<file path="src/rtl/bcd_scan_display_pkg.sv">
// Shared constants for the multiplexed BCD display.
// Holds the seven-segment codes (gfedcba, active-high), the digit-index
// width and a helper that flags non-BCD nibbles in a packed 4-digit word.
package bcd_scan_display_pkg;

  localparam int unsigned NumDigits = 4;
  localparam int unsigned IdxW      = 2;

  typedef logic [IdxW-1:0] idx_t;

  localparam logic [6:0] Seg0     = 7'h3F;
  localparam logic [6:0] Seg1     = 7'h06;
  localparam logic [6:0] Seg2     = 7'h5B;
  localparam logic [6:0] Seg3     = 7'h4F;
  localparam logic [6:0] Seg4     = 7'h66;
  localparam logic [6:0] Seg5     = 7'h6D;
  localparam logic [6:0] Seg6     = 7'h7D;
  localparam logic [6:0] Seg7     = 7'h07;
  localparam logic [6:0] Seg8     = 7'h7F;
  localparam logic [6:0] Seg9     = 7'h6F;
  localparam logic [6:0] SegDash  = 7'h40;
  localparam logic [6:0] SegBlank = 7'h00;

  // True when any of the four nibbles lies outside 0..9.
  function automatic logic has_invalid(input logic [15:0] word);
    logic bad;
    bad = 1'b0;
    for (int i = 0; i < NumDigits; i++) begin
      if (word[i*4 +: 4] > 4'd9) bad = 1'b1;
    end
    return bad;
  endfunction

endpackage

</file>
<file path="src/rtl/bcd_scan_display_bcd_to_7seg.sv">
// Combinational BCD to seven-segment decoder.
//   digit_i : 4-bit BCD nibble
//   seg_o   : segments gfedcba, active-high; non-BCD input shows a dash
module bcd_to_7seg
  import bcd_scan_display_pkg::*;
(
  input  logic [3:0] digit_i,
  output logic [6:0] seg_o
);

  always_comb begin
    seg_o = SegDash;
    case (digit_i)
      4'd0:    seg_o = Seg0;
      4'd1:    seg_o = Seg1;
      4'd2:    seg_o = Seg2;
      4'd3:    seg_o = Seg3;
      4'd4:    seg_o = Seg4;
      4'd5:    seg_o = Seg5;
      4'd6:    seg_o = Seg6;
      4'd7:    seg_o = Seg7;
      4'd8:    seg_o = Seg8;
      4'd9:    seg_o = Seg9;
      default: seg_o = SegDash;
    endcase
  end

endmodule

</file>
<file path="src/rtl/bcd_scan_display.sv">
// Four-digit multiplexed seven-segment driver with tear-free frame update.
//   clk, rst_n : clock and synchronous active-low reset
//   bcd_in     : four BCD digits, [15:12] most significant
//   load       : capture strobe for bcd_in
//   seg        : registered segments gfedcba, active-high
//   an         : registered one-hot digit enable
//   frame_done : high in the last cycle of the digit3 window
//   err        : sticky, set when a non-BCD nibble is captured
module bcd_scan_display
  import bcd_scan_display_pkg::*;
#(
  parameter int unsigned SCAN_DIV = 4,
  parameter bit          BLANK_LZ = 1'b1
) (
  input  logic        clk,
  input  logic        rst_n,
  input  logic [15:0] bcd_in,
  input  logic        load,
  output logic [6:0]  seg,
  output logic [3:0]  an,
  output logic        frame_done,
  output logic        err
);

  localparam logic [15:0] PrescMax = 16'(SCAN_DIV - 1);

  logic [15:0] presc_q, presc_d;
  idx_t        idx_q, idx_d;
  logic [15:0] pend_q, pend_d;
  logic [15:0] frame_q, frame_d;
  logic        err_q, err_d;
  logic [6:0]  seg_q, seg_d;
  logic [3:0]  an_q, an_d;
  logic        fd_q, fd_d;

  logic        wrap;
  logic        boundary;
  logic [3:0]  digit_nxt;
  logic [6:0]  seg_dec;
  logic [3:0]  lz;

  bcd_to_7seg u_dec (
    .digit_i (digit_nxt),
    .seg_o   (seg_dec)
  );

  // Outputs are registered from next-state values so an and seg always
  // describe the digit index held in the same cycle.
  always_comb begin
    wrap     = (presc_q == PrescMax);
    boundary = wrap && (idx_q == idx_t'(NumDigits - 1));
    presc_d  = wrap ? 16'd0 : presc_q + 16'd1;
    idx_d    = wrap ? idx_q + idx_t'(1) : idx_q;
    pend_d   = load ? bcd_in : pend_q;
    // A load on the boundary bypasses pending so it shows immediately.
    frame_d  = boundary ? pend_d : frame_q;
    err_d    = err_q | (load & has_invalid(bcd_in));

    digit_nxt = frame_d[{idx_d, 2'b00} +: 4];

    // lz[k]: digit k and everything above it are zero; digit0 never blanks.
    lz    = 4'b0000;
    lz[3] = (frame_d[15:12] == 4'd0);
    lz[2] = lz[3] && (frame_d[11:8] == 4'd0);
    lz[1] = lz[2] && (frame_d[7:4] == 4'd0);

    seg_d = (BLANK_LZ && lz[idx_d]) ? SegBlank : seg_dec;
    an_d  = 4'b0001 << idx_d;
    fd_d  = (idx_d == idx_t'(NumDigits - 1)) && (presc_d == PrescMax);
  end

  always_ff @(posedge clk) begin
    if (!rst_n) begin
      presc_q <= 16'd0;
      idx_q   <= '0;
      pend_q  <= 16'd0;
      frame_q <= 16'd0;
      err_q   <= 1'b0;
      seg_q   <= Seg0;
      an_q    <= 4'b0001;
      fd_q    <= 1'b0;
    end else begin
      presc_q <= presc_d;
      idx_q   <= idx_d;
      pend_q  <= pend_d;
      frame_q <= frame_d;
      err_q   <= err_d;
      seg_q   <= seg_d;
      an_q    <= an_d;
      fd_q    <= fd_d;
    end
  end

  assign seg        = seg_q;
  assign an         = an_q;
  assign frame_done = fd_q;
  assign err        = err_q;

endmodule

</file>
<file path="config.mk">
export PLATFORM = asap7
export DESIGN_NAME = bcd_scan_display
export DESIGN_NICKNAME = d
export VERILOG_FILES = /design/src/rtl/bcd_scan_display_pkg.sv /design/src/rtl/bcd_scan_display_bcd_to_7seg.sv /design/src/rtl/bcd_scan_display.sv
export SDC_FILE = /design/constraint.sdc
export NUM_CORES = 1
export LEC_CHECK = 0
export BUFFER_PORTS_ARGS = -buffer_cell BUFx3_ASAP7_75t_R
export CAP_MARGIN = 10
export CORE_MARGIN = 1
export CORE_UTILIZATION = 35
export CORNER = WC
export DETAILED_ROUTE_END_ITERATION = 8
export RECOVER_POWER = 100
export SYNTH_ARGS = -nofsm -noshare
export SYNTH_HDL_FRONTEND = slang
export SYNTH_SLANG_ARGS = --single-unit
</file>
<file path="constraint.sdc">
# times in ps, capacitances in fF
create_clock -name clk -period 740 [get_ports clk]
set_input_delay 74 -clock clk [delete_from_list [all_inputs] [get_ports clk]]
set_output_delay 74 -clock clk [all_outputs]
set_load 10 [all_outputs]
</file>
# Word level (Yosys, flattened, before mapping)
# Memories as Yosys holds them, arrays and structs flattened.
# Cells that the tools add are included.
# word_totals
regBits,63
rom_bits,112
in_bits,19
output_inout_bits,13
word_cells,45
memories,1
# op_classes
n_addsub,2
magnitude_cmp,5
n_eq_ne,4
shifts,2
muxes,11
n_bitwise,3
n_reduce_logical,8
# mem_list
memory,words,word_bits,read_ports,rd_clocked_by_memory_dff,write_ports,line_no,text
(name not given),16,7,1,0,0,bcd_scan_display_bcd_to_7seg.sv:13,case (digit_i)
# ops
operator,count
16-bit two-way mux,3
16-bit by 2-bit equality test with 1-bit output (second input constant),2
16-bit by 1-bit adder with 16-bit output (second input constant),1
4-bit > comparator (second input constant),4
16-bit by 5-bit indexed part select with 4-bit output,1
4-bit logical NOT,3
6-bit two-way mux,1
1-bit two-way mux,5
2-bit equality test (second input constant),2
1-bit logical AND,4
1-bit by 2-bit left shift with 4-bit output (first input constant),1
2-bit by 3-bit < comparator with 1-bit output (second input constant),1
2-bit by 1-bit adder with 2-bit output (second input constant),1
1-bit binary-select mux with 2-bit select,1
2-bit two-way mux,1
2-bit OR reduction,1
1-bit AND,1
1-bit NOT,1
1-bit OR,1

# Longest topological paths before layout
# Gate-level depths: netlist of the first run.
# logic_depth
depth_word,9
depth_mapped,11
mapped_depth_nobuf,8

# By module
# Synthesis of the first run repeated with hierarchy kept, for this count alone.
# hier_totals
cells_unflattened,379
hier_area_um2,47.691
# by_module_without_submodules
module,instances,cells_per_inst,area_each_um2,seq_area_each_um2
bcd_scan_display,1,353,45.183,18.371
bcd_to_7seg,1,26,2.508,0.000

# Least setup slack after synthesis of the first run
# OpenSTA, ideal clock, no wires.
# synth_timing
kind,register -> register
from,register presc_q[1]
to,register presc_q[15]
setup_ps,28.1
t_arrival_ps,581.5
t_required_ps,711.9
path_slack_ps,130.3
path_stages_with_launch,9
n_path_buf,0
period_less_slack_ps,609.7
path_cell_list,DFFHQNx1 OR5x1 OR5x1 OR2x2 OR3x1 OR2x2 OR3x1 XOR2x2 AND2x2
# synth_between
elab_chain_cells,2
elab_cells_between_ends,3
classes_between,1 x add/sub; 1 x eq/ne; 1 x mux
# synth_lines
item,line_no,text
"start, declared",bcd_scan_display.sv:27,"logic [15:0] presc_q, presc_d;"
"start signal, assigned",bcd_scan_display.sv:83,presc_q <= presc_d;
16-bit by 1-bit adder with 16-bit output or 16-bit by 2-bit equality test with 1-bit output (tied branches),"bcd_scan_display.sv:52, bcd_scan_display.sv:50",
16-bit two-way mux *,bcd_scan_display.sv:52,presc_d = wrap ? 16'd0 : presc_q + 16'd1;
# Every way passes the cells marked *; elsewhere a longest branch is shown, timed or not.
# A chain may end at the register's enable or synchronous reset.

# Worst setup path after layout of the first run
# layout_timing
from,register presc_q[5]
to,register seg_q[3] (netlist: seg[3])
# layout_between
elab_chain_cells,9
elab_cells_between_ends,14
classes_between,1 x eq/ne; 1 x shift; 5 x mux; 6 x reduce/logical; 1 x memory
# layout_lines
item,line_no,text
16-bit by 2-bit equality test with 1-bit output *,bcd_scan_display.sv:50,wrap = (presc_q == PrescMax);
branches (longest 7 deep; another with memory 16 x 7 bit),-,
6-bit two-way mux *,bcd_scan_display.sv:67,seg_d = (BLANK_LZ && lz[idx_d]) ? SegBlank : seg_dec;
"end signal, assigned",bcd_scan_display.sv:79,seg_q <= Seg0;
"end signal, assigned",bcd_scan_display.sv:88,seg_q <= seg_d;
"end, declared",bcd_scan_display.sv:32,"logic [6:0] seg_q, seg_d;"
# Every way passes the cells marked *. The select of a mux whose other input is x is not followed.

==> flow_metrics.py, run 1 <==
metrics = {
    "status": {
        "outcome": "complete, no violations",
    },
    "timing": {
        "finalCriticalPeriod_ps": 658,
        "max_slew_margin_pct": 40.6,
        "final.setup.tns_ps": 0,
        "timing.final.ws_setup_ps": 82.1,
        "slew_violations": 0,
        "hold_violations": 0,
        "setup_viol": 0,
        "fmax_ghz": 1.52,
        "skew_ps": 5.25,
        "hold_ws_ps": 38.3,
        "worstMarginPinSlew_ps": 190,
        "fin_crit_sh_pct": 88.9,
        "rsz0062_at_grt": "false",
    },
    "worst_setup_path": {
        "cp_cell_sequence": "AND5x1 > AND5x1 > BUFx2 > AND4x1 > AO21x1 > AO31x2 > AND5x1 > AO21x1 > AOI211x1",
        "worst_setup_path_end_kind": "register",
        "cp_slowest_stage_delay_ps": 110,
        "slowest_stage": "DFFHQNx1",
        "regToRegEndpoint": "seg[3]",
        "cp.arrival_ps": 738,
        "critPathMaxFanout": 7,
        "r2r_start": "presc_q[5]",
        "startpoint": "presc_q[5]",
        "ff2ff_path_depth": 9,
        "worst-setup-path-type": "register to register",
        "cp_data_required_time_ps": 820,
        "reg2reg_slack_ps": 82,
        "endpoint": "seg[3]",
        "crit_top_cell": "AND5x1",
        "worst_setup_path_start_kind": "register",
    },
    "cts": {
        "clkSinkCount": 63,
        "htree_levels": 3,
        "clk_path_buf_depth": 2,
        "cts_hold_buf": 0,
        "cts_buffers": 9,
        "cts_root_buffer": "BUFx4",
        "insertion_delay_ps": 91,
        "post_cts_resized": 0,
        "post-cts-setup-buffers": 0,
        "cts.reportedPaths.clkPinSlew_ps": 31,
        "cts_tree": "done",
    },
    "floorplan": {
        "fp.dieH_um": 13.6,
        "ioPinCount": 32,
        "die_width_um": 13.6,
        "core_um2": 131,
        "die-area_um2": 185,
        "floorplan.initialDensity_pct": 36.0,
        "rows": 42,
    },
    "detailed_routing": {
        "wl_per_cell_um": 1.68,
        "dr.pass1.iters": 4,
        "drc": 0,
        "vias": 3148,
        "drtIter0Drc": 68,
        "vias_per_cell": 6.57,
        "ant_nets": 0,
        "routed_wl_um": 807,
    },
    "global_routing": {
        "grt_max_degree": 37,
        "grt.total_usage_pct": 5.69,
        "grt_pass1_vias": 2816,
        "overflow": 0,
        "grt_pass1_wl_um": 1320,
    },
    "yosys": {
        "ys_warn_count": 1,
        "synth-seq-area-share_pct": 38.9,
        "syn-num-nets": 386,
        "ys_ff_latch": 63,
        "synthesis.area_um2": 47.2,
        "yosys-top-cells-count": "DFFHQNx1 (63), AND2x2 (37), AND3x1 (29), AO21x1 (29), INVx1 (27)",
        "synth_most_common_cell": "DFFHQNx1",
        "synth_top_area_share_pct": 38.9,
        "synthTopCellsByArea": "DFFHQNx1 (39%), AND2x2 (6.9%), AND3x1 (5.4%)",
        "synthCells": 367,
        "synth_ff_type": "DFFHQNx1",
        "avgSynthCellArea_um2": 0.129,
        "async_flop_share_pct": 0,
        "synth_top_cell_by_area": "DFFHQNx1",
        "ys_types": 31,
    },
    "power_and_ir_drop": {
        "vdd_drop_max_uv": 1420,
        "p_comb_share_pct": 16.9,
        "leakage_nw": 680,
        "intPower_mw": 0.137,
        "p_sw_share_pct": 26.0,
        "p_clk_share_pct": 37.1,
        "power.switching_mw": 0.0484,
        "pwr-share-seq_pct": 46.1,
        "power_density_mw_per_mm2": 3520,
    },
    "finish": {
        "seq_area_um2": 18.4,
        "multi_input_area_um2": 25.9,
        "synthToLayoutAreaGrowth_pct": 11.7,
        "final_cell_area_um2": 52.8,
        "fillers": 655,
        "finalNetCount": 409,
        "diodes": 0,
        "drive_gt1_share_pct": 33.2,
    },
    "place": {
        "gp_congestion": 0.577,
        "hpwl_um": 595,
        "dp_slack_ps": 92.2,
        "io_buffers": 31,
        "place_area_um2": 50.9,
    },
    "min_path": {
        "hp-class": "input pin to register",
    },
    "run": {
        "cap_violations": 0,
    },
}
## routing by layer
metal  global-route usage (%)  wire length, um
M7                          0                0
M6                          0                0
M5                       2.45               24
M4                       2.41               70
M3                       9.25              326
M2                       14.2              386
## cell families (layout without fill, tap and decap cells)
group	Yosys count	in the layout	share of synthesized area [%]
compound gates	80	80	20.0
xor+xnor	5	5	1.70
buf+inv	50	78	6.33
flops	63	63	38.9
simple gates	169	169	33.1
## final cells by class
| cell class | count | share of cell area [%] |
|---|---|---|
| Sequential cell | 63 | 34.8 |
| Clock buffer | 16 | 3.98 |
| Multi-Input combinational cell | 254 | 49.0 |
| Timing Repair Buffer | 35 | 5.31 |
| Tap cell | 84 | 4.64 |
| Inverter | 27 | 2.24 |
## cells in the final DEF, fill, tap and decap left out, types with 10 or more instances in the layout
| cell | instances |
|---|---|
| OAI21x1 | 12 |
| NOR2x1 | 26 |
| AND3x1 | 29 |
| DFFHQNx1 | 63 |
| BUFx3 | 17 |
| BUFx2 | 19 |
| AND2x2 | 37 |
| OA21x2 | 14 |
| AND4x1 | 12 |
| OR4x1 | 10 |
| INVx1 | 27 |
| OR2x2 | 10 |
| AO21x1 | 29 |
| NAND2x1 | 25 |
## worst min-delay path by stage
| stage | cells past startpoint | from | end |
|---|---|---|---|
| floorplan | 2 | pend_q[7] | pend_q[7] |
| global placement | 2 | pend_q[13] | pend_q[13] |
| detailed placement | 2 | pend_q[13] | pend_q[13] |
| CTS | 3 | bcd_in[12] | pend_q[12] |
| global route | 3 | bcd_in[12] | pend_q[12] |
| finish | 4 | bcd_in[13] | pend_q[13] |
## power groups by stage
stage / registers (mW) / clock network, mW / logic, mW
2_1_floorplan: 0.0881 / 0 / 0.0274
3_3_place_gp: 0.0886 / 0 / 0.0321
3_5_place_dp: 0.0886 / 0 / 0.0323
4_1_cts: 0.0856 / 0.0703 / 0.0323
5_1_grt: 0.0857 / 0.0733 / 0.0329
6_report: 0.0856 / 0.0689 / 0.0314
## worst max-delay path: cells and delay by family (launching register included)
kind                   cells  cell delay (ps)
AND/OR/NAND/NOR            4              290
buffers and inverters      1               64
AO/OA/AOI/OAI              4              180
flip-flops                 1              110
## state kept, by name, summed over array words and instances, names as in the netlist
| signal | flops |
|---|---|
| frame_done | 1 |
| seg | 7 |
| an | 4 |
| presc_q | 16 |
| frame_q | 16 |
| pend_q | 16 |
| idx_q | 2 |
| err | 1 |
## stage by stage
stage	total power [mW]	std cells	util, %
detailed placement	0.121	463	38.8
global placement	0.121	463	38.8
CTS	0.188	479	40.4
finish	0.186	479	40.3
global route	0.192	479	40.3
floorplan	0.115	367	-
Note: power is estimated with default switching activity, not from simulation.
==> run 2: changes to the inputs <==
--- a/config.mk
+++ b/config.mk
@@ -14,4 +14,6 @@
 export RECOVER_POWER = 100
 export SYNTH_ARGS = -nofsm -noshare
 export SYNTH_HDL_FRONTEND = slang
+export SYNTH_HIERARCHICAL = 1
+export SYNTH_MINIMUM_KEEP_SIZE = 0
 export SYNTH_SLANG_ARGS = --single-unit
==> run 2 against run 1 <==
Critical path depth increased by 1. Sequential power decreased by 0.5%. Final area decreased by 1.2%. Sequential share of layout area increased by 0.44 points. Via count decreased by 0.35%. Global-route usage increased by 0.19 points. Utilization decreased by 0.69 points. Synthesized area increased by 0.99%. First-iteration DRC count decreased by 25%. Flip-flop and latch count unchanged. Fmax decreased by 5.2%. Largest cell class unchanged.
==> flow_metrics.py, run 2 <==
metrics = {
    "power_and_ir_drop": {
        "leakage_nw": 696,
        "power_density_mw_per_mm2": 3290,
        "vdd_drop_max_uv": 757,
    },
    "finish": {
        "reg_top3": "frame_q x16, pend_q x16, presc_q x16",
        "diodes": 0,
        "final_cells": 483,
        "finalNetCount": 415,
        "drive_gt1_share_pct": 38.6,
        "fillers": 666,
        "seq_area_um2": 18.4,
        "synthToLayoutAreaGrowth_pct": 9.26,
        "multi_input_area_um2": 25.3,
        "layout_commonest_cell": "DFFHQNx1",
        "layout_common_cells": "DFFHQNx1 (63), NOR2x1 (34), INVx1 (32)",
    },
    "yosys": {
        "synthCells": 379,
        "synthTopCellsByArea": "DFFHQNx1 (39%), NOR2x1 (6.2%), AND2x2 (5.5%)",
        "synth_ff_type": "DFFHQNx1",
        "synth_top_cell_by_area": "DFFHQNx1",
        "syn-num-nets": 398,
        "synth-seq-area-share_pct": 38.5,
        "ys_ff_latch": 63,
        "async_flop_share_pct": 0,
        "avgSynthCellArea_um2": 0.126,
        "synthesis.area_um2": 47.7,
        "ys_warn_count": 33,
        "synth_most_common_cell": "DFFHQNx1",
        "ys_types": 32,
        "synth_top_area_share_pct": 38.5,
        "yosys-top-cells-count": "DFFHQNx1 (63), NOR2x1 (34), INVx1 (31)",
    },
    "timing": {
        "fmax_ghz": 1.44,
        "fin_crit_sh_pct": 93.8,
        "slew_violations": 0,
        "max_slew_margin_pct": 49.3,
        "hold_violations": 0,
        "setup_viol": 0,
        "finalCriticalPeriod_ps": 694,
        "final.setup.tns_ps": 0,
        "skew_ps": 7.07,
        "worstMarginPinSlew_ps": 162,
        "rsz0062_at_grt": "false",
    },
    "detailed_routing": {
        "routed_wl_um": 832,
        "vias": 3137,
        "wl_per_cell_um": 1.72,
        "dr.pass1.iters": 3,
        "drtIter0Drc": 51,
        "drc": 0,
        "vias_per_cell": 6.49,
        "ant_nets": 0,
    },
    "worst_setup_path": {
        "worst_setup_path_end_kind": "register",
        "cp_cell_sequence": "AND4x1 > AND4x1 > AND4x1 > NOR2x1 > OA211x2 > NOR2x1 > INVx1 > OR4x2 > AND4x2 > OA22x2",
        "crit_family": "simple AND/OR/NAND/NOR gates",
        "crit_top_cell": "AND4x1",
        "cp_num_buf_inv": 1,
        "cp_slowest_stage_delay_ps": 109,
        "worst_setup_path_start_kind": "register",
        "worst-setup-path-type": "register to register",
        "slowest_stage": "DFFHQNx1",
        "critPathMaxFanout": 12,
        "cp.arrival_ps": 776,
        "cp_data_required_time_ps": 822,
    },
    "floorplan": {
        "rows": 42,
        "ioPinCount": 32,
        "core_um2": 132,
        "die_width_um": 13.7,
        "fp.dieH_um": 13.7,
        "die-area_um2": 187,
        "floorplan.initialDensity_pct": 36.2,
    },
    "place": {
        "placed_cells": 469,
        "io_buffers": 31,
        "gp_congestion": 0.548,
        "hpwl_um": 582,
    },
    "run": {
        "cap_violations": 0,
    },
    "cts": {
        "clk_path_buf_depth": 2,
        "post-cts-setup-buffers": 0,
        "cts_hold_buf": 0,
        "cts.reportedPaths.clkPinSlew_ps": 31,
        "cts_buffers": 9,
        "insertion_delay_ps": 90,
        "post_cts_resized": 0,
        "cts_tree": "done",
        "htree_levels": 3,
        "cts_root_buffer": "BUFx4",
        "clkSinkCount": 63,
    },
    "global_routing": {
        "busiest_layer": "M2",
        "grt.total_usage_pct": 5.88,
        "grt_max_degree": 48,
        "grt_use_m2_pct": 13.9,
        "overflow": 0,
        "grt_pass1_wl_um": 1370,
        "use_m3_pct": 10.3,
        "grt.m4_usage_pct": 1.85,
        "grt_pass1_vias": 2960,
    },
    "status": {
        "outcome": "complete, no violations",
    },
    "min_path": {
        "hp-class": "input pin to register",
    },
}
run 2: changes by cell type in the layout (fill, tap and decap cells not counted), moves of 5 or more:
cell,before,now
AND2x2,37,30
AND3x1,29,15
AND4x1,12,7
AO31x2,6,1
INVx1,27,32
NOR2x1,26,34
OA211x2,7,22
OA21x2,14,24
OA22x2,0,6
OR3x1,8,21
OR4x1,10,4
run 2: stage by stage:
step	power (mW)	cell area (um2)	utilization [%]	worst slack [ps]	hold WS, ps
global route	0.177	52.1	39.6	22.8	35.3
floorplan	0.116	47.7	-	83.0	96.6
finish	0.171	52.1	39.6	45.8	41.9
detailed placement	0.120	50.8	38.6	57.3	103
CTS	0.173	52.3	39.7	52.8	39.4
global placement	0.120	50.8	38.6	70.1	104
run 2: cells by family after synthesis:
logic type | count (synthesis) | synth area share, %
compound gates | 94 | 21.4
xor+xnor | 7 | 2.35
buf+inv | 64 | 8.41
flops | 63 | 38.5
simple gates | 151 | 29.3
run 2: tightest hold or removal path, delay by kind of cell:
family | cells | cell delay, ps
buf+inv | 1 | 21
compound gates | 1 | 31
simple gates | 1 | 29
run 2: final timing paths:
path,startpoint,to,slack (ps),cells after the start
setup / recovery,presc_q[4],seg[3],46,10
hold / removal,bcd_in[0],pend_q[0],42,3
setup reg to reg,presc_q[4],seg[3],46,10
hold reg to reg,frame_q[6],frame_q[6],104,3
run 2: final cells by class:
type | count | share of cell area [%]
tap | 84 | 4.70
sequential | 63 | 35.3
timing repair buffer | 38 | 5.82
multi-input combinational | 252 | 48.6
inverter | 32 | 2.69
clock buffer | 14 | 2.97
run 2: metal layers:
metal,wire [um],vias up
M1,-,1320
M7,0,-
M3,366,97
M5,37,0
M6,0,0
M4,45,32
M2,382,1688
run 2: where the power goes:
part           total, mW  internal, mW  switching [mW]
sequential        0.0852        0.0836         0.00144
clock             0.0554        0.0289          0.0265
combinational     0.0309        0.0130          0.0174
==> run 3: changes to the inputs <==
--- a/config.mk
+++ b/config.mk
@@ -11,6 +11,7 @@
 export CORE_UTILIZATION = 35
 export CORNER = WC
 export DETAILED_ROUTE_END_ITERATION = 8
+export PLACE_DENSITY = 0.61
 export RECOVER_POWER = 100
 export SYNTH_ARGS = -nofsm -noshare
 export SYNTH_HDL_FRONTEND = slang
==> run 3 against run 2 <==
Fmax fell by 0.86%. Final cell count did not move. Via count rose by 2.0%. Final area rose by 0.25%. Clock-buffer cell count rose by 1. Largest power group unchanged. Non-clock buffer count fell by 2. Utilization rose by 0.10 points.
==> flow_metrics.py, run 3 (synthesized netlist as in run 2, its figures left out) <==
metrics = {
    "status": {
        "outcome": "complete, no violations",
    },
    "global_routing": {
        "grt_pass1_vias": 2920,
        "grt.total_usage_pct": 5.81,
        "grt.m4_usage_pct": 1.96,
        "busiest_layer": "M2",
        "grt_pass1_wl_um": 1350,
        "overflow": 0,
        "use_m3_pct": 10.4,
        "grt_use_m2_pct": 13.2,
        "grt_max_degree": 48,
    },
    "floorplan": {
        "die-area_um2": 187,
        "die_width_um": 13.7,
        "fp.dieH_um": 13.7,
        "core_um2": 132,
        "floorplan.initialDensity_pct": 36.2,
        "rows": 42,
        "ioPinCount": 32,
    },
    "finish": {
        "finalNetCount": 413,
        "diodes": 0,
        "drive_gt1_share_pct": 38.6,
        "fillers": 670,
        "seq_area_um2": 18.4,
        "layout_commonest_cell": "DFFHQNx1",
        "multi_input_area_um2": 25.3,
        "reg_top3": "frame_q x16, pend_q x16, presc_q x16",
        "layout_common_cells": "DFFHQNx1 (63), NOR2x1 (34), INVx1 (32)",
        "synthToLayoutAreaGrowth_pct": 9.54,
    },
    "power_and_ir_drop": {
        "power_density_mw_per_mm2": 3390,
        "power_mw": 0.177,
        "vdd_drop_max_uv": 717,
        "leakage_nw": 698,
    },
    "worst_setup_path": {
        "cp.arrival_ps": 787,
        "reg2reg_slack_ps": 40,
        "cp_cell_sequence": "AND4x1 > AND5x1 > AND4x1 > NOR2x1 > OA211x2 > NOR2x1 > INVx1 > OR3x1 > OA211x2 > OA22x2",
        "cp_slowest_stage_delay_ps": 106,
        "r2r_start": "presc_q[13]",
        "worst-setup-path-type": "register to register",
        "slowest_stage": "DFFHQNx1",
        "regToRegEndpoint": "seg[5]",
        "cp_num_buf_inv": 1,
        "critPathMaxFanout": 12,
        "crit_family": "simple AND/OR/NAND/NOR gates",
        "ff2ff_path_depth": 10,
        "cp_data_required_time_ps": 826,
        "worst_setup_path_end_kind": "register",
        "worst_setup_path_start_kind": "register",
    },
    "cts": {
        "clk_path_buf_depth": 2,
        "cts_tree": "done",
        "cts_buffers": 9,
        "post-cts-setup-buffers": 0,
        "clkSinkCount": 63,
        "cts_hold_buf": 0,
        "htree_levels": 3,
        "post_cts_resized": 0,
        "insertion_delay_ps": 91,
        "cts.reportedPaths.clkPinSlew_ps": 32,
        "cts_root_buffer": "BUFx4",
    },
    "detailed_routing": {
        "wl_per_cell_um": 1.71,
        "dr.pass1.iters": 3,
        "ant_nets": 0,
        "vias_per_cell": 6.63,
        "routed_wl_um": 828,
        "drc": 0,
        "drtIter0Drc": 106,
        "vias": 3200,
    },
    "min_path": {
        "hold_path_end": "pend_q[14]",
        "hold_start": "bcd_in[14]",
        "hp-class": "input pin to register",
        "worstHoldPathCells": 3,
    },
    "place": {
        "hpwl_um": 586,
        "gp_congestion": 0.539,
        "io_buffers": 31,
    },
    "timing": {
        "finalCriticalPeriod_ps": 700,
        "setup_viol": 0,
        "slew_violations": 0,
        "fin_crit_sh_pct": 94.6,
        "skew_ps": 6.34,
        "hold_violations": 0,
        "final.setup.tns_ps": 0,
        "max_slew_margin_pct": 38.9,
        "worstMarginPinSlew_ps": 195,
        "fmax_ghz": 1.43,
        "rsz0062_at_grt": "false",
    },
    "run": {
        "cap_violations": 0,
    },
}
## run 3: cell types whose count changed in the layout (fill, tap and decap cells not counted), sizes merged
cell,change
INV,+1
BUF,-1
## run 3: tightest hold or removal path: cells and delay by family
family / cells / cell delay (ps)
buffers and inverters: 1 / 22
AND/OR/NAND/NOR: 1 / 29
AO/OA/AOI/OAI: 1 / 31
## run 3: worst max path at each step
stage                 from  cells after the start     end  slack (ps)
2_1_floorplan   presc_q[8]                     13  seg[6]          83
3_3_place_gp   presc_q[11]                     10  seg[6]          69
3_5_place_dp   presc_q[13]                     10  seg[6]          57
4_1_cts        presc_q[13]                     10  seg[6]          50
5_1_grt        presc_q[13]                     10  seg[3]          17
6_report       presc_q[13]                     10  seg[5]          40
## run 3: where the power goes
group / internal, mW / total (mW) / switching (mW)
registers: 0.0835 / 0.0853 / 0.00157
clock network: 0.0330 / 0.0610 / 0.0279
logic: 0.0130 / 0.0308 / 0.0173
total: 0.130 / 0.177 / 0.0468
## run 3: metal layers
layer	routed length [um]	share of wire (%)
M7	0	0
M6	0	0
M5	38	4.6
M4	53	6.4
M3	369	45
M2	367	44
## run 3: area by class of cell
type | instances | share of cell area, %
clock inverter | 1 | 0.140
sequential | 63 | 35.2
inverter | 32 | 2.68
multi-input combinational | 252 | 48.5
timing repair buffer | 36 | 5.53
clock buffer | 15 | 3.35
tap | 84 | 4.69
## run 3: metrics by stage
| stage | setup WS (ps) | area, um2 | utilization, % | cells | hold WS (ps) |
|---|---|---|---|---|---|
| 2_1_floorplan | 83.0 | 47.7 | - | 379 | 96.6 |
| 3_3_place_gp | 68.7 | 50.6 | 38.4 | 467 | 105 |
| 3_5_place_dp | 57.4 | 50.6 | 38.4 | 467 | 102 |
| 4_1_cts | 49.9 | 52.4 | 39.8 | 483 | 37.1 |
| 5_1_grt | 17.0 | 52.2 | 39.7 | 483 | 34.2 |
| 6_report | 39.8 | 52.2 | 39.7 | 483 | 41.4 |
